$ cat config.mk
export PLATFORM = ihp-sg13g2
export DESIGN_NAME = qam_p2s_flat
export DESIGN_NICKNAME = d
export VERILOG_FILES = /design/src/rtl/qam_pkg.sv /design/src/rtl/qam_p2s_if.sv /design/src/rtl/qam_sym_fifo.sv /design/src/rtl/qam_p2s.sv /design/src/flat_wrapper.sv
export SDC_FILE = /design/constraint.sdc
export NUM_CORES = 1
export LEC_CHECK = 0
export ABC_AREA = 1
export BUFFER_PORTS_ARGS = -buffer_cell sg13g2_buf_2
export CAP_MARGIN = 15
export CORE_AREA = 18 18 81 84
export DETAILED_ROUTE_END_ITERATION = 16
export DIE_AREA = 0 0 99 102
export HOLD_SLACK_MARGIN = 0.03
export PLACE_DENSITY = 0.87
export REMOVE_ABC_BUFFERS = 1
export SETUP_SLACK_MARGIN = 0.02
export SLEW_MARGIN = 20
export SYNTH_ARGS = -nofsm -noshare
export SYNTH_HDL_FRONTEND = slang
export SYNTH_SLANG_ARGS = --single-unit
$ cat constraint.sdc
create_clock -name clock -period 2 [get_ports clock]
set_clock_uncertainty 0.15 [all_clocks]
set_input_delay 0 -clock clock [delete_from_list [all_inputs] [get_ports clock]]
set_output_delay 0 -clock clock [all_outputs]
set_load 0.02 [all_outputs]
$ cat src/rtl/qam_pkg.sv
// ---------------------------------------------------------------------------
// qam_pkg
// Shared definitions for the QAM4 parallel-to-serial datapath.
//   sym_t        : 2-bit QAM4 symbol, bit I_BIT = I sign, bit Q_BIT = Q sign
//   I_BIT/Q_BIT  : positions of the I and Q sign bits inside a symbol
//   ser_state_t  : serializer state (IDLE / SEND_Q)
//   level_width  : width of a FIFO occupancy counter for a given depth
// Optional build macro used by files importing this package:
//   QAM_P2S_OVF_CNT_EN -- adds the 8-bit saturating overflow counter
// ---------------------------------------------------------------------------
package qam_pkg;

   typedef logic [1:0] sym_t;

   localparam int I_BIT = 0;
   localparam int Q_BIT = 1;

   typedef enum logic {
      IDLE   = 1'b0,
      SEND_Q = 1'b1
   } ser_state_t;

   // Occupancy must be able to represent the value DEPTH itself, hence +1.
   function automatic int level_width(input int depth);
      return $clog2(depth) + 1;
   endfunction

endpackage

$ cat src/rtl/qam_p2s_if.sv
// ---------------------------------------------------------------------------
// qam_p2s_if
// Bundles the symbol input handshake, the bit-rate strobe and the serial /
// status outputs of qam_p2s.
//   master modport : the symbol source / bit clock side (drives sym_valid,
//                    sym_in, data_change; observes everything else)
//   slave  modport : qam_p2s itself
// Signals:
//   sym_valid, sym_in, sym_ready : symbol push handshake
//   data_change                  : one-cycle bit-rate strobe
//   adat_ki_S, bit_valid         : registered serial bit and its qualifier
//   fifo_level, ovf, underrun    : status
//   ovf_cnt                      : only with QAM_P2S_OVF_CNT_EN defined
// ---------------------------------------------------------------------------
interface qam_p2s_if
   import qam_pkg::*;
#(
   parameter int FIFO_DEPTH = 4
) ();

   localparam int LVL_W = level_width(FIFO_DEPTH);

   logic             sym_valid;
   sym_t             sym_in;
   logic             sym_ready;
   logic             data_change;
   logic             adat_ki_S;
   logic             bit_valid;
   logic [LVL_W-1:0] fifo_level;
   logic             ovf;
   logic             underrun;
`ifdef QAM_P2S_OVF_CNT_EN
   logic [7:0]       ovf_cnt;
`endif

`ifdef QAM_P2S_OVF_CNT_EN
   modport master (
      output sym_valid, sym_in, data_change,
      input  sym_ready, adat_ki_S, bit_valid, fifo_level, ovf, underrun, ovf_cnt
   );

   modport slave (
      input  sym_valid, sym_in, data_change,
      output sym_ready, adat_ki_S, bit_valid, fifo_level, ovf, underrun, ovf_cnt
   );
`else
   modport master (
      output sym_valid, sym_in, data_change,
      input  sym_ready, adat_ki_S, bit_valid, fifo_level, ovf, underrun
   );

   modport slave (
      input  sym_valid, sym_in, data_change,
      output sym_ready, adat_ki_S, bit_valid, fifo_level, ovf, underrun
   );
`endif

endinterface

$ cat src/rtl/qam_sym_fifo.sv
// ---------------------------------------------------------------------------
// qam_sym_fifo
// Synchronous symbol FIFO, DEPTH entries (power of two, 2..16).
// Ports:
//   clock, reset     : rising-edge clock, synchronous active-high reset
//   push, push_data  : write request (ignored when full)
//   pop,  pop_data   : read request (ignored when empty); pop_data always
//                      shows the current head entry
//   level            : occupancy 0..DEPTH
//   full, empty      : decoded from level
// The head is read straight from storage, so a word written this cycle only
// becomes visible at the head in the next cycle (no write-to-read bypass).
// ---------------------------------------------------------------------------
module qam_sym_fifo
   import qam_pkg::*;
#(
   parameter int DEPTH = 4
) (
   input  logic                          clock,
   input  logic                          reset,
   input  logic                          push,
   input  sym_t                          push_data,
   input  logic                          pop,
   output sym_t                          pop_data,
   output logic [level_width(DEPTH)-1:0] level,
   output logic                          full,
   output logic                          empty
);

   localparam int PTR_W = $clog2(DEPTH);
   localparam int LVL_W = level_width(DEPTH);

   sym_t             mem [DEPTH];
   logic [PTR_W-1:0] wr_ptr;
   logic [PTR_W-1:0] rd_ptr;
   logic             do_push;
   logic             do_pop;

   // Requests are qualified here so the caller cannot corrupt the FIFO by
   // pushing when full or popping when empty.
   always_comb begin
      full     = (level == LVL_W'(DEPTH));
      empty    = (level == '0);
      do_push  = push && !full;
      do_pop   = pop && !empty;
      pop_data = mem[rd_ptr];
   end

   // Pointers are exactly log2(DEPTH) bits wide, so incrementing past the last
   // entry wraps to zero naturally.
   always_ff @(posedge clock) begin
      if (reset) begin
         wr_ptr <= '0;
         rd_ptr <= '0;
         level  <= '0;
      end else begin
         if (do_push) begin
            wr_ptr <= wr_ptr + PTR_W'(1);
         end
         if (do_pop) begin
            rd_ptr <= rd_ptr + PTR_W'(1);
         end
         case ({do_push, do_pop})
            2'b10:   level <= level + LVL_W'(1);
            2'b01:   level <= level - LVL_W'(1);
            default: level <= level;
         endcase
      end
   end

   // Storage is not reset: the pointers and level alone define what is valid.
   always_ff @(posedge clock) begin
      if (!reset && do_push) begin
         mem[wr_ptr] <= push_data;
      end
   end

endmodule

$ cat src/rtl/qam_p2s.sv
// ---------------------------------------------------------------------------
// qam_p2s
// QAM4 parallel-to-serial converter. Symbols are queued in a small FIFO and
// shifted out one bit per data_change strobe, I sign first, then Q sign.
// Ports:
//   clock, reset : rising-edge clock, synchronous active-high reset
//   bus (slave)  : sym_valid/sym_in/sym_ready push handshake, data_change
//                  strobe, adat_ki_S/bit_valid serial output, fifo_level,
//                  sticky ovf, one-cycle underrun pulse
// Parameter:
//   FIFO_DEPTH   : symbol FIFO depth (power of two, 2..16)
// Build option:
//   QAM_P2S_OVF_CNT_EN -- adds bus.ovf_cnt, an 8-bit saturating count of
//                         dropped symbols
// ---------------------------------------------------------------------------
module qam_p2s
   import qam_pkg::*;
#(
   parameter int FIFO_DEPTH = 4
) (
   input  logic      clock,
   input  logic      reset,
   qam_p2s_if.slave  bus
);

   localparam int LVL_W = level_width(FIFO_DEPTH);

   ser_state_t       state_q;
   ser_state_t       state_d;
   logic             adat_q;
   logic             adat_d;
   logic             bit_valid_q;
   logic             bit_valid_d;
   logic             underrun_q;
   logic             underrun_d;
   logic             q_hold_q;
   logic             q_hold_d;
   logic             ovf_q;
   logic             fifo_pop;
   logic             fifo_push;
   logic             fifo_full;
   logic             fifo_empty;
   logic             drop;
   sym_t             fifo_head;
   logic [LVL_W-1:0] fifo_level;

   // Push side. Ready is derived from the level before any same-cycle pop,
   // so a push into a full FIFO is dropped even if a strobe frees a slot.
   always_comb begin
      bus.sym_ready = !fifo_full;
      fifo_push     = bus.sym_valid && !fifo_full;
      drop          = bus.sym_valid && fifo_full;
   end

   qam_sym_fifo #(
      .DEPTH     (FIFO_DEPTH)
   ) u_fifo (
      .clock     (clock),
      .reset     (reset),
      .push      (fifo_push),
      .push_data (bus.sym_in),
      .pop       (fifo_pop),
      .pop_data  (fifo_head),
      .level     (fifo_level),
      .full      (fifo_full),
      .empty     (fifo_empty)
   );

   // Serializer state and registered outputs. Reset drops any held Q bit so
   // no half symbol leaks out afterwards.
   always_ff @(posedge clock) begin
      if (reset) begin
         state_q     <= IDLE;
         adat_q      <= 1'b0;
         bit_valid_q <= 1'b0;
         underrun_q  <= 1'b0;
         q_hold_q    <= 1'b0;
      end else begin
         state_q     <= state_d;
         adat_q      <= adat_d;
         bit_valid_q <= bit_valid_d;
         underrun_q  <= underrun_d;
         q_hold_q    <= q_hold_d;
      end
   end

   // Next-state logic: a strobe in IDLE starts a symbol only if one is
   // queued; a strobe in SEND_Q always finishes the symbol.
   always_comb begin
      state_d = state_q;
      if (bus.data_change) begin
         case (state_q)
            IDLE:    state_d = fifo_empty ? IDLE : SEND_Q;
            SEND_Q:  state_d = IDLE;
            default: state_d = IDLE;
         endcase
      end
   end

   // Output logic: between strobes the serial bit and its qualifier hold.
   // An empty-FIFO strobe keeps the old bit level but marks it invalid and
   // flags an underrun for exactly one cycle.
   always_comb begin
      adat_d      = adat_q;
      bit_valid_d = bit_valid_q;
      underrun_d  = 1'b0;
      q_hold_d    = q_hold_q;
      fifo_pop    = 1'b0;
      if (bus.data_change) begin
         case (state_q)
            IDLE: begin
               if (!fifo_empty) begin
                  fifo_pop    = 1'b1;
                  adat_d      = fifo_head[I_BIT];
                  q_hold_d    = fifo_head[Q_BIT];
                  bit_valid_d = 1'b1;
               end else begin
                  bit_valid_d = 1'b0;
                  underrun_d  = 1'b1;
               end
            end
            SEND_Q: begin
               adat_d      = q_hold_q;
               bit_valid_d = 1'b1;
            end
            default: begin
               bit_valid_d = 1'b0;
            end
         endcase
      end
   end

   // Sticky overflow flag: only reset clears it.
   always_ff @(posedge clock) begin
      if (reset) begin
         ovf_q <= 1'b0;
      end else if (drop) begin
         ovf_q <= 1'b1;
      end
   end

`ifdef QAM_P2S_OVF_CNT_EN
   logic [7:0] ovf_cnt_q;

   // Counts dropped symbols, holding at 255 instead of wrapping.
   always_ff @(posedge clock) begin
      if (reset) begin
         ovf_cnt_q <= 8'd0;
      end else if (drop && (ovf_cnt_q != 8'hFF)) begin
         ovf_cnt_q <= ovf_cnt_q + 8'd1;
      end
   end

   assign bus.ovf_cnt = ovf_cnt_q;
`endif

   assign bus.adat_ki_S  = adat_q;
   assign bus.bit_valid  = bit_valid_q;
   assign bus.underrun   = underrun_q;
   assign bus.ovf        = ovf_q;
   assign bus.fifo_level = fifo_level;

endmodule

$ cat src/flat_wrapper.sv
// flat-port wrapper written by rule: the top's interface ports become plain ports
module qam_p2s_flat import qam_pkg::*;
#(
   parameter int FIFO_DEPTH = 4
)
  (clock, reset, bus_sym_valid, bus_sym_in, bus_data_change, bus_sym_ready, bus_adat_ki_S, bus_bit_valid, bus_fifo_level, bus_ovf, bus_underrun);
  qam_p2s_if #(.FIFO_DEPTH(FIFO_DEPTH)) bus_i ();
  input  logic clock;
  input  logic reset;
  input wire logic [$bits(bus_i.sym_valid)-1:0] bus_sym_valid;
  input wire logic [$bits(bus_i.sym_in)-1:0] bus_sym_in;
  input wire logic [$bits(bus_i.data_change)-1:0] bus_data_change;
  output wire logic [$bits(bus_i.sym_ready)-1:0] bus_sym_ready;
  output wire logic [$bits(bus_i.adat_ki_S)-1:0] bus_adat_ki_S;
  output wire logic [$bits(bus_i.bit_valid)-1:0] bus_bit_valid;
  output wire logic [$bits(bus_i.fifo_level)-1:0] bus_fifo_level;
  output wire logic [$bits(bus_i.ovf)-1:0] bus_ovf;
  output wire logic [$bits(bus_i.underrun)-1:0] bus_underrun;
  assign bus_i.sym_valid = bus_sym_valid;
  assign bus_i.sym_in = bus_sym_in;
  assign bus_i.data_change = bus_data_change;
  assign bus_sym_ready = bus_i.sym_ready;
  assign bus_adat_ki_S = bus_i.adat_ki_S;
  assign bus_bit_valid = bus_i.bit_valid;
  assign bus_fifo_level = bus_i.fifo_level;
  assign bus_ovf = bus_i.ovf;
  assign bus_underrun = bus_i.underrun;
  qam_p2s #(.FIFO_DEPTH(FIFO_DEPTH)) u_core (.clock(clock), .reset(reset), .bus(bus_i));
endmodule
$ cat ihp-sg13g2_excerpts/config.mk
# Excerpt of ihp-sg13g2/config.mk
# The design's config.mk overrides what is set with ?=.
export DONT_USE_CELLS += \
sg13g2_lgcp_1 \
sg13g2_sighold \
sg13g2_slgcp_1 \
sg13g2_dfrbp_2
export MIN_ROUTING_LAYER    ?= Metal2
export MAX_ROUTING_LAYER    ?= Metal5
$ cat ihp-sg13g2_excerpts/tech.lef
# Excerpt of ihp-sg13g2/lef/sg13g2_tech.lef
LAYER Metal1
  TYPE ROUTING ;
  DIRECTION HORIZONTAL ;
  PITCH 0.42 ;
  WIDTH 0.16 ;
END Metal1
LAYER Metal2
  TYPE ROUTING ;
  DIRECTION VERTICAL ;
  PITCH 0.48 ;
  WIDTH 0.20 ;
END Metal2
LAYER Metal3
  TYPE ROUTING ;
  DIRECTION HORIZONTAL ;
  PITCH 0.42 ;
  WIDTH 0.20 ;
END Metal3
LAYER Metal4
  TYPE ROUTING ;
  DIRECTION VERTICAL ;
  PITCH 0.48 ;
  WIDTH 0.20 ;
END Metal4
LAYER Metal5
  TYPE ROUTING ;
  DIRECTION HORIZONTAL ;
  PITCH 0.42 ;
  WIDTH 0.20 ;
END Metal5
# Excerpt of ihp-sg13g2/lef/sg13g2_stdcell.lef
SITE CoreSite
  CLASS CORE ;
  SIZE 0.48 BY 3.78 ;
END CoreSite
$ cat ihp-sg13g2_excerpts/setRC.tcl
# Excerpt of ihp-sg13g2/setRC.tcl
# kohm/um and pF/um, for estimates until the routed wires are extracted.
set_layer_rc -layer Metal2 -resistance 2.53519E-03 -capacitance 1.69121E-04
set_layer_rc -layer Metal3 -resistance 1.54329E-03 -capacitance 1.82832E-04
set_layer_rc -layer Metal4 -resistance 6.31424E-04 -capacitance 1.66454E-04
set_layer_rc -layer Metal5 -resistance 6.84051E-04 -capacitance 8.57431E-05
set_wire_rc -signal -resistance 2.07259E-03 -capacitance 1.73072E-04
set_wire_rc -clock -resistance 2.48603E-03 -capacitance 1.44812E-04
$ cat ihp-sg13g2_excerpts/cells.lib
/* Excerpt of the cell library that the flow read, with its values unchanged. It holds, for a
   selection of cell families, the type with the most total area after synthesis of run 1. It also
   covers part of the worst setup path after layout of run 1. Delay tables are given for some arcs
   of that path, cut to the rows and columns near its slews and loads. Everything else is left out.
   */
/* ihp-sg13g2/lib/sg13g2_stdcell_typ_1p20V_25C.lib */
library (sg13g2_stdcell_typ_1p20V_25C) {
  delay_model : table_lookup;
  capacitive_load_unit (1,pf);
  leakage_power_unit : "1pW";
  time_unit : "1ns";
  voltage_unit : "1V";
  input_threshold_pct_fall : 50;
  input_threshold_pct_rise : 50;
  nom_temperature : 25;
  nom_voltage : 1.2;
  output_threshold_pct_fall : 50;
  output_threshold_pct_rise : 50;
  slew_lower_threshold_pct_fall : 20;
  slew_lower_threshold_pct_rise : 20;
  slew_upper_threshold_pct_fall : 80;
  slew_upper_threshold_pct_rise : 80;
  operating_conditions (sg13g2_stdcell_typ_1p20V_25C) {
    process : 1;
    temperature : 25;
    voltage : 1.2;
  }
  lu_table_template (TIMING_DELAY_7x7ds1) {
    variable_1 : input_net_transition;
    variable_2 : total_output_net_capacitance;
  }
  cell (sg13g2_a21oi_2) {
    area : 14.5152;
    pin (Y) {
      direction : "output";
      function : "!((A1*A2)+B1)";
      timing () {
        related_pin : "A1";
        timing_sense : negative_unate;
        timing_type : combinational;
        cell_rise (TIMING_DELAY_7x7ds1) {
          index_1 ("0.0186, 0.0966, 0.174");
          index_2 ("0.001, 0.0468");
          values ( \
            "0.0426892, 0.17852", \
            "0.0672979, 0.210893", \
            "0.0802396, 0.238021" \
          );
        }
      }
    }
    pin (A1) {
      direction : "input";
      capacitance : 0.00581304;
    }
    pin (A2) {
      direction : "input";
      capacitance : 0.00608028;
    }
    pin (B1) {
      direction : "input";
      capacitance : 0.00564011;
    }
  }
  cell (sg13g2_dfrbpq_1) {
    area : 48.9888;
    cell_leakage_power : 510.516;
    pin (Q) {
      direction : "output";
      function : "IQ";
      timing () {
        related_pin : "CLK";
        timing_sense : non_unate;
        timing_type : rising_edge;
        cell_rise (TIMING_DELAY_7x7ds1) {
          index_1 ("0.0186, 0.0966");
          index_2 ("0.001, 0.0234");
          values ( \
            "0.156312, 0.221556", \
            "0.193883, 0.259702" \
          );
        }
      }
    }
    pin (CLK) {
      direction : "input";
      capacitance : 0.00276968;
    }
    pin (D) {
      direction : "input";
      capacitance : 0.00141962;
    }
    pin (RESET_B) {
      direction : "input";
      capacitance : 0.00508666;
    }
    ff (IQ,IQN) {
      clear : "RESET_B'";
      clocked_on : "CLK";
      next_state : "D";
    }
  }
  cell (sg13g2_dlygate4sd3_1) {
    area : 16.3296;
    pin (X) {
      direction : "output";
      function : "A";
      timing () {
        related_pin : "A";
        timing_sense : positive_unate;
        timing_type : combinational;
        cell_fall (TIMING_DELAY_7x7ds1) {
          index_1 ("0.0186, 0.0966, 0.174");
          index_2 ("0.001, 0.0234");
          values ( \
            "0.35893, 0.437052", \
            "0.402075, 0.480173", \
            "0.438218, 0.516379" \
          );
        }
      }
    }
    pin (A) {
      direction : "input";
      capacitance : 0.00150175;
    }
  }
  cell (sg13g2_inv_1) {
    area : 5.4432;
    cell_leakage_power : 63.0032;
    pin (Y) {
      direction : "output";
      function : "!(A)";
    }
    pin (A) {
      direction : "input";
      capacitance : 0.00286745;
    }
  }
  cell (sg13g2_nand2_1) {
    area : 7.2576;
    cell_leakage_power : 81.2456;
    pin (Y) {
      direction : "output";
      function : "!(A*B)";
      timing () {
        related_pin : "A";
        timing_sense : negative_unate;
        timing_type : combinational;
        cell_fall (TIMING_DELAY_7x7ds1) {
          index_1 ("0.0966, 0.174, 0.3294, 0.6408");
          index_2 ("0.001, 0.0234");
          values ( \
            "0.0529312, 0.165599", \
            "0.0657727, 0.201198", \
            "0.083334, 0.257155", \
            "0.108238, 0.339725" \
          );
        }
      }
      timing () {
        related_pin : "B";
        timing_sense : negative_unate;
        timing_type : combinational;
        cell_rise (TIMING_DELAY_7x7ds1) {
          index_1 ("0.0186, 0.0966");
          index_2 ("0.001, 0.0234, 0.039");
          values ( \
            "0.0264791, 0.090237, 0.133536", \
            "0.0522366, 0.133473, 0.178013" \
          );
        }
      }
    }
    pin (A) {
      direction : "input";
      capacitance : 0.00288593;
    }
    pin (B) {
      direction : "input";
      capacitance : 0.00297812;
    }
  }
  cell (sg13g2_nor2_1) {
    area : 7.2576;
    cell_leakage_power : 82.9235;
    pin (Y) {
      direction : "output";
      function : "!(A+B)";
    }
    pin (A) {
      direction : "input";
      capacitance : 0.00304068;
    }
    pin (B) {
      direction : "input";
      capacitance : 0.00291906;
    }
  }
  cell (sg13g2_nor2_2) {
    area : 10.8864;
    pin (Y) {
      direction : "output";
      function : "!(A+B)";
      timing () {
        related_pin : "A";
        timing_sense : negative_unate;
        timing_type : combinational;
        cell_fall (TIMING_DELAY_7x7ds1) {
          index_1 ("0.0186, 0.0966");
          index_2 ("0.0234, 0.039");
          values ( \
            "0.0508169, 0.0683908", \
            "0.091966, 0.11369" \
          );
        }
      }
    }
    pin (A) {
      direction : "input";
      capacitance : 0.00580332;
    }
    pin (B) {
      direction : "input";
      capacitance : 0.00560432;
    }
  }
  cell (sg13g2_nor3_1) {
    area : 9.072;
    pin (Y) {
      direction : "output";
      function : "!(A+B+C)";
      timing () {
        related_pin : "C";
        timing_sense : negative_unate;
        timing_type : combinational;
        cell_rise (TIMING_DELAY_7x7ds1) {
          index_1 ("0.0186, 0.0966, 0.174");
          index_2 ("0.001, 0.0234");
          values ( \
            "0.05497, 0.255903", \
            "0.079928, 0.28532", \
            "0.0963977, 0.315647" \
          );
        }
      }
    }
    pin (A) {
      direction : "input";
      capacitance : 0.00301098;
    }
    pin (B) {
      direction : "input";
      capacitance : 0.00302226;
    }
    pin (C) {
      direction : "input";
      capacitance : 0.00289876;
    }
  }
}
[Word level (Yosys, flattened, before mapping)]
Memory sizes are Yosys's and may differ from the RTL's. A register that Yosys moved wholly into a read port is not among the register bits.
Cells that the tools add are included.
W data, S select, Z words.
Operators by class
  $add $sub $neg: 4
  equal/unequal tests: 4
  mux-type cells: 13
  bitwise gates (word level): 3
  reduce and logical (&&, ||, !) cells: 13
Operators with widths (count)
  $mux W1: 7
  $pmux W1 S2: 3
  $pmux W3 S2: 1
  $logic_and A1 B1 Y1: 5
  $add A2 B1 Y2 const B: 2
  $mux W2: 2
  $add A3 B1 Y3 const B: 1
  $eq A3 B3 Y1 const B: 1
  $logic_not A1 Y1: 3
  $logic_not A3 Y1: 1
  $not A1 Y1: 3
  $reduce_and A3 Y1: 1
  $reduce_or A3 Y1: 1
  $sub A3 B1 Y3 const B: 1
  $eq A2 B1 Y1 const B: 1
  $eq A2 B2 Y1 const B: 1
  $ne A2 B2 Y1 const B: 1
  $reduce_and A2 Y1: 1
  $reduce_bool A2 Y1: 1
Storage, ports and cells
  register bits: 13
  bits in writable memories: 8
  bits of input ports: 6
  output and inout port bits: 8
  memories: 1
Memory list
  u_core.u_fifo.mem: words 4, bits a word 2, read ports 1, clocked after memory_dff 1, wr ports 1, line qam_sym_fifo.sv:33  | sym_t mem [DEPTH];

[Depth between registers and ports, before layout]
Gate-level depths: netlist of run 1.
  depth in word-level cells: 7
  mapped depth: 9
  gate-level depth less buffers: 9

[Hierarchy]
Synthesis of run 1 repeated with hierarchy kept, for this count alone.
Second synthesis, totals
  cell total of the unflattened synthesis: 134
  area total of the unflattened synthesis: 2030.2 um2
Modules (own cells, without submodules)
  qam_sym_fifo: times used 1, cells each 99, area an instance 1509.5 um2, sequential area each 832.8 um2
  qam_p2s: times used 1, cells each 35, area an instance 520.7 um2, sequential area each 293.9 um2

[Worst setup path after synthesis of run 1]
No wires, ideal clock.
  path kind: register -> register
  start: register u_core.u_fifo.level[1]
  end: memory u_core.u_fifo.mem[1][0] (netlist name)
  library setup time: 133 ps
  data arrival time: 847 ps
  data required time: 1717 ps
  slack: 870 ps
  cell stages (with the launch flop): 7
  period minus slack after synthesis: 1130 ps
  cells stage by stage: dfrbpq_1 nor2_2 nand2_2 nand2_2 nor2_2 nand3_1 o21ai_1
Between the ends
  cells in the longest elaborated chain, start to end: 7
RTL lines
  start, declared: line qam_sym_fifo.sv:25  | output logic [level_width(DEPTH)-1:0] level,
  start signal, assigned: line qam_sym_fifo.sv:64  | 2'b10: level <= level + LVL_W'(1);
  start signal, assigned: line qam_sym_fifo.sv:65  | 2'b01: level <= level - LVL_W'(1);
  start signal, assigned: line qam_sym_fifo.sv:66  | default: level <= level;
  $eq A3 B3 Y1 *: line qam_sym_fifo.sv:42  | full = (level == LVL_W'(DEPTH));
  $logic_not A1 Y1 *
  net bus_sym_ready: line flat_wrapper.sv:13  | output wire logic [$bits(bus_i.sym_ready)-1:0] bus_sym_ready;
  $logic_and A1 B1 Y1: line qam_p2s.sv:51  | fifo_push = bus.sym_valid && !fifo_full;
  $logic_and A1 B1 Y1 *: line qam_sym_fifo.sv:44  | do_push = push && !full;
  $logic_and A1 B1 Y1 *: line qam_sym_fifo.sv:73  | if (!reset && do_push) begin
  $mux W1 *: line qam_sym_fifo.sv:73
  $mux W1 (implied by the code) *: line qam_sym_fifo.sv:74  | mem[wr_ptr] <= push_data;
  end, declared: line qam_sym_fifo.sv:33
The timed path passes the listed nets; every way through them passes the cells marked *.

[Worst setup path after layout of run 1]
  start: register u_core.u_fifo.level[1]
  end: memory u_core.u_fifo.mem[2][0] (netlist name)
Between the ends
  cells in the longest elaborated chain, start to end: 7
RTL lines (line)
  $eq A3 B3 Y1 *: qam_sym_fifo.sv:42
  $logic_not A1 Y1 *: qam_sym_fifo.sv:44, qam_p2s.sv:51
  $logic_and A1 B1 Y1: qam_p2s.sv:51
  $logic_and A1 B1 Y1 *: qam_sym_fifo.sv:44
  $logic_and A1 B1 Y1 *: qam_sym_fifo.sv:73
  $mux W1 *: qam_sym_fifo.sv:73
  $mux W1 (implied by the code) *: qam_sym_fifo.sv:74
Mark *: on every way between the ends. The rest lies on a longest branch, timed or not.

[Cells and area after synthesis of run 1, for the excerpt's cell types]
Instances and area
  dfrbpq_1: count 23, area 1126.7 um2
  nand2_1: count 34, area 246.8 um2
  inv_1: count 19, area 103.4 um2
  nor2_1: count 13, area 94.3 um2
  nor3_1: count 6, area 54.4 um2
  nor2_2: count 2, area 21.8 um2
  a21oi_2: count 1, area 14.5 um2
  other types (13): count 42, area 411.8 um2
  total: count 140, area 2073.8 um2

[Slew, load and delay along the final worst setup path of run 1]
With extracted wires. A load is pins plus wire; the timer also models wire resistance, so a delay can differ from the table's value at that load.
Start of the path
  path kind: register -> register
  launch clock arrival: 0.2010 ns
Arcs
  dfrbpq_1: pins CLK -> Q, transitions rise -> rise, wire delay to the input 0.0000 ns, input transition 0.0706 ns, fanout 4, load 0.0184 pF, arc delay 0.2323 ns
  nor2_2: pins A -> Y, transitions rise -> fall, wire delay to the input 0.0002 ns, input transition 0.0826 ns, fanout 7, load 0.0354 pF, arc delay 0.1004 ns
  a21oi_2: pins A1 -> Y, transitions fall -> rise, wire delay to the input 0.0002 ns, input transition 0.0741 ns, fanout 4, load 0.0174 pF, arc delay 0.1106 ns
  nand2_1: pins A -> Y, transitions rise -> fall, wire delay to the input 0.0003 ns, input transition 0.0980 ns, fanout 2, load 0.0077 pF, arc delay 0.0868 ns
  nor3_1: pins C -> Y, transitions fall -> rise, wire delay to the input 0.0000 ns, input transition 0.0658 ns, fanout 3, load 0.0127 pF, arc delay 0.1766 ns
  nand2_1: pins A -> Y, transitions rise -> fall, wire delay to the input 0.0002 ns, input transition 0.1927 ns, fanout 1, load 0.0029 pF, arc delay 0.0798 ns
  dlygate4sd3_1: pins A -> X, transitions fall -> fall, wire delay to the input 0.0000 ns, input transition 0.0582 ns, fanout 1, load 0.0049 pF, arc delay 0.3943 ns
  nand2_1: pins B -> Y, transitions fall -> rise, wire delay to the input 0.0000 ns, input transition 0.0420 ns, fanout 1, load 0.0022 pF, arc delay 0.0379 ns
End of the path
  data arrival time: 1.4207 ns
  data required time: 1.9313 ns
  slack: 0.5106 ns

==> flow_summary.toml, run 1 <==
[die]
tapCellCount = 0
coreArea_um2 = 4010
initial_utilization_pct = 51.7
io_pins = 14
dieWidth_um = 99
fp.dieH_um = 102
placementRows = 17
dieArea_um2 = 10100

[critical_path]
critPathMaxFanout = 7
required_ns = 1.93
reg2reg_depth = 7
arrival_ns = 1.42
end_kind = "flop"
startpoint_type = "flop"
crit_type = "flop to flop"

[place]
dpl.hpwl_mm = 2.66
io_buffer_count = 13
gp_congestion = 0.436
postPlaceCellArea_um2 = 2340

[grt]
antenna_found_initial = 0
grt_first_pass_wirelength_mm = 5.63
grt_max_degree = 9
grt_usage_pct = 5.29
first_global_vias = 921
grt_remaining_overflow = 0

[power_and_ir_drop]
powerDensity_nw_per_um2 = 432
ir_drop_mv = 2.41
leakage_uw = 0.108

[clock_network]
insertion_delay_ns = 0.20
numCtsBuffers = 5
hold_buffers = 7
cts_resized = 0
htree_levels = 2
clk_pin_slew_ns = 0.07
cts_tree = "built"
cts_setup_buffers = 0
clockRootBuffer = "buf_2"
clk_path_buf_depth = 2
cts_num_sinks = 23

[drt]
ant_nets = 0
vias = 1021
drc = 0
wirelength_mm = 3.40
drt-initial-drc-count = 75
dr.pass1.iters = 4
routed_via_density = 5.43
routedWlPerCell_um = 18.1

[synthesis]
synth_top_area_share_pct = 54.3
synth_top_cell_by_area = "dfrbpq_1"
synth.distinct_cells = 20
syn_area_um2 = 2070
syn_avg_cell_area_um2 = 14.8
syn-instance-count = 140
yosys-top-cells-count = "nand2_1 (34), dfrbpq_1 (23), inv_1 (19)"
ys.flop_type = "dfrbpq_1"
synth_area_leaders = "dfrbpq_1 (54%), nand2_1 (12%), inv_1 (5.0%), nor2_1 (4.5%), a21oi_1 (4.4%)"
yosysMostFrequentCell = "nand2_1"
synth_seq_cells = 23
yosysSeqAreaShare_pct = 54.3
yosysWarnings = 1

[timing]
drv_fanout = 0
finalSetupViolations = 0
relSlewSlack_pct = 90.6
final-hold-violation-count = 0
rsz0062_at_grt = "false"
worst_slew_pin_slew_ns = 0.237
fmax_mhz = 671
finalSetupTns_ns = 0
min_period_ns = 1.49
drv_slew = 0
min_period_over_period_pct = 74.5

[final_layout]
drive_above_1_share_pct = 14.4
fill_cells = 198
area_growth_pct = 20.6
multi_input_area_um2 = 806
finalNetCount = 195
antenna_cells = 0
register_area_um2 = 1130
final_area_um2 = 2500

[min_path]
hold_class = "flop to flop"
worstHoldPathCells = 2

[job]
max_cap_viol_count = 0

[outcome]
status = "complete, no violations"
==> sequential cells by signal (all words and copies together) (netlist names), named ones only <==
register and count:
u_core.bus.bit_valid 1, u_core.u_fifo.mem 8, u_core.bus.adat_ki_S 1, u_core.q_hold_q 1, u_core.state_q 1, u_core.bus.ovf 1
u_core.bus.underrun 1, u_core.u_fifo.level 3, u_core.u_fifo.wr_ptr 2, u_core.u_fifo.rd_ptr 2
==> critical path, stage by stage (launching register included) <==
cell and delay [ns]:
dfrbpq_1 0.23, nor2_2 0.10, a21oi_2 0.11, nand2_1 0.09, nor3_1 0.18, nand2_1 0.08
dlygate4sd3_1 0.39, nand2_1 0.04
==> layout make-up <==
cell class              count  area share [%]
clock buffers               5            1.81
clock inverters             1           0.218
inverters                  20            4.43
multi-input cells          95            32.2
flip-flops and latches     23            45.1
tie cells                  23            6.68
repair buffers             21            9.58
==> per-layer routing <==
metal / track usage (%) / up-vias / wire, µm
Metal4: 0 / 0 / 325
Metal3: 6.39 / 58 / 1140
Metal2: 15.7 / 433 / 1940
Metal1: - / 530 / -
Metal5: 0 / - / 0
==> logic make-up after synthesis <==
| logic type | share of synthesized area [%] |
|---|---|
| AOI/OAI and AO/OA | 9.97 |
| xor gates and xnor gates | 0.700 |
| buffers and inverters | 6.47 |
| DFF | 54.3 |
| other | 0.350 |
| and+or+nand+nor | 28.2 |
==> worst paths after layout <==
check                          startpoint                       to  slack, ns
setup reg to reg   u_core.u_fifo.level[1]  u_core.u_fifo.mem[2][0]       0.51
hold / removal    u_core.u_fifo.mem[3][1]  u_core.u_fifo.mem[3][1]       0.15
hold reg to reg   u_core.u_fifo.mem[3][1]  u_core.u_fifo.mem[3][1]       0.15
setup / recovery   u_core.u_fifo.level[1]  u_core.u_fifo.mem[2][0]       0.51
==> stage by stage <==
stage / util [%] / power (µW) / std cells / hold WS [ns] / setup slack [ns]
CTS: 62.4 / 1080 / 188 / 0.148 / 0.517
global route: 62.4 / 1130 / 188 / 0.163 / 0.349
finish: 62.4 / 1080 / 188 / 0.149 / 0.511
detailed placement: 58.2 / 939 / 175 / 0.0362 / 0.833
floorplan: - / 884 / 161 / -0.0973 / 0.870
global placement: 58.2 / 929 / 175 / 0.0334 / 0.911
==> report_power, final <==
part / switching, µW / internal, µW / total, µW
registers: 30.3 / 723 / 753
clock network: 90.3 / 51.5 / 142
logic: 110 / 74.8 / 185
==> cells in the final DEF, fill, tap and decap left out <==
| cell | Yosys | routed |
|---|---|---|
| nand3_1 | 6 | 6 |
| dlygate4sd3_1 | 0 | 7 |
| nand2_1 | 34 | 34 |
| inv_2 | 1 | 1 |
| nor2_1 | 13 | 13 |
| inv_1 | 19 | 20 |
| buf_1 | 0 | 1 |
| nor2_2 | 2 | 2 |
| xnor2_1 | 1 | 1 |
| a21oi_2 | 1 | 1 |
| nor3_1 | 6 | 6 |
| nand3b_1 | 1 | 1 |
| a21oi_1 | 10 | 10 |
| and2_1 | 1 | 1 |
| nand2_2 | 5 | 5 |
| nor2b_1 | 3 | 3 |
| dfrbpq_1 | 23 | 23 |
| nand2b_1 | 1 | 1 |
| a22oi_1 | 1 | 1 |
| buf_2 | 0 | 18 |
| o21ai_1 | 10 | 10 |
| tiehi | 1 | 23 |
Power figures use the tool's default switching activity.
==> run 2, diff against run 1 <==
Clock period 2 ns to 1.4 ns, I/O delays scaled along.
==> flow_summary.toml, run 2 (synthesized netlist as in run 1, its figures left out) <==
[outcome]
status = "complete, no violations"

[final_layout]
antenna_cells = 0
finalNetCount = 194
largest_register = "u_core.u_fifo.mem"
reg.largest.list = "u_core.u_fifo.mem (8), u_core.u_fifo.level (3)"
final_common_cell = "nand2_1"
final_area_um2 = 2490
mostFrequentLayoutCells = "nand2_1 (33), dfrbpq_1 (23), tiehi (23)"
drive_above_1_share_pct = 15.0
largest_register_ffs = 8
area_growth_pct = 19.9

[job]
max_cap_viol_count = 0

[drt]
dr.pass1.iters = 4
ant_nets = 0
wl_metal4_um = 340
drt-initial-drc-count = 146
vias = 1024
wl_metal3_mm = 1.15
wirelength_mm = 3.42
drc = 0
routedWlPerCell_um = 18.3
wl_metal2_mm = 1.93
routed_via_density = 5.48

[clock_network]
cts_tree = "built"
cts_setup_buffers = 0
clk_pin_slew_ns = 0.07
insertion_delay_ns = 0.20
clockRootBuffer = "buf_2"
cts_num_sinks = 23
htree_levels = 2
numCtsBuffers = 5
clk_path_buf_depth = 2

[die]
coreArea_um2 = 4010
io_pins = 14
dieArea_um2 = 10100
initial_utilization_pct = 51.7
dieWidth_um = 99
placementRows = 17
tapCellCount = 0
fp.dieH_um = 102

[power_and_ir_drop]
leakage_uw = 0.110
p_int_uw = 1210
swShare_pct = 21.6
p_switching_uw = 334
pwr-share-comb_pct = 17.3
ir_drop_mv = 3.23
powerDensity_nw_per_um2 = 622
seqPwrFrac_pct = 69.5
p_clk_share_pct = 13.2

[critical_path]
required_ns = 1.34
end_kind = "flop"
arrival_ns = 1.19
critPathMaxFanout = 7
reg2reg_slack_ns = 0.16
startpoint_type = "flop"
crit_type = "flop to flop"

[place]
gp_congestion = 0.436
postPlaceCellArea_um2 = 2340
place_ws_ns = 0.234
dpl.hpwl_mm = 2.67
io_buffer_count = 13

[timing]
drv_fanout = 0
min_period_ns = 1.24
fmax_mhz = 804
relSlewSlack_pct = 90.5
final.setup.worst_slack_ns = 0.156
worst_slew_pin_slew_ns = 0.239
finalSetupViolations = 0
drv_slew = 0
rsz0062_at_grt = "false"
finalSetupTns_ns = 0
final-hold-violation-count = 0
min_period_over_period_pct = 88.8

[grt]
first_global_vias = 927
grt_first_pass_wirelength_mm = 5.59
grt_remaining_overflow = 0
grt_max_degree = 9
antenna_found_initial = 0
grt_usage_pct = 5.24

[min_path]
hold_class = "flop to flop"
-- run 2: layer usage --
| metal | vias up | global-route usage [%] | part of all wire, % |
|---|---|---|---|
| Metal3 | 58 | 6.32 | 34 |
| Metal5 | - | 0 | 0 |
| Metal4 | 0 | 0.188 | 9.9 |
| Metal2 | 435 | 15.4 | 57 |
| Metal1 | 531 | - | - |
-- run 2: cell type report --
type,instances,area [µm²]
sequential,23,1130
inverter,20,111
fill,198,1520
clock inverter,1,5.44
tie,23,167
timing repair buffer,20,223
multi-input combinational,95,809
clock buffer,5,45.4
-- run 2: power groups by stage --
stage	sequential [µW]	combinational, µW	clock, µW
after floorplan	1090	168	0
after global placement	1090	237	0
after detailed placement	1090	250	0
after CTS	1080	263	209
after global routing	1080	301	233
final	1080	268	205
-- run 2: path summary, 6_finish.rpt --
path	startpoint	cells after the start	to
hold reg to reg	u_core.u_fifo.mem[3][1]	2	u_core.u_fifo.mem[3][1]
setup reg to reg	u_core.u_fifo.level[1]	4	u_core.bus.underrun
setup / recovery	u_core.u_fifo.level[1]	4	u_core.bus.underrun
hold / removal	u_core.u_fifo.mem[3][1]	2	u_core.u_fifo.mem[3][1]
-- run 2: worst max-delay path, stage by stage (launching register included) --
cell and delay [ns]:
dfrbpq_1 0.22, nor2_2 0.17, nand2_2 0.10, nor3_1 0.10, dlygate4sd3_1 0.39
-- run 2: repair_timing --
item | in CTS | in global routing
gates resized for setup | 0 | 1
hold buffers | 6 | 0
setup endpoints to repair | 0 | 1
endpoints found under the hold margin | 23 | 0
-- run 2: per-stage QoR --
stage | hold WS (ns) | power [µW] | utilization [%] | cells
2_1_floorplan | -0.0973 | 1260 | - | 161
3_3_place_gp | 0.0334 | 1330 | 58.2 | 175
3_5_place_dp | 0.0396 | 1340 | 58.2 | 175
5_1_grt | 0.163 | 1620 | 62.0 | 187
4_1_cts | 0.150 | 1550 | 61.9 | 187
6_report | 0.148 | 1550 | 62.0 | 187
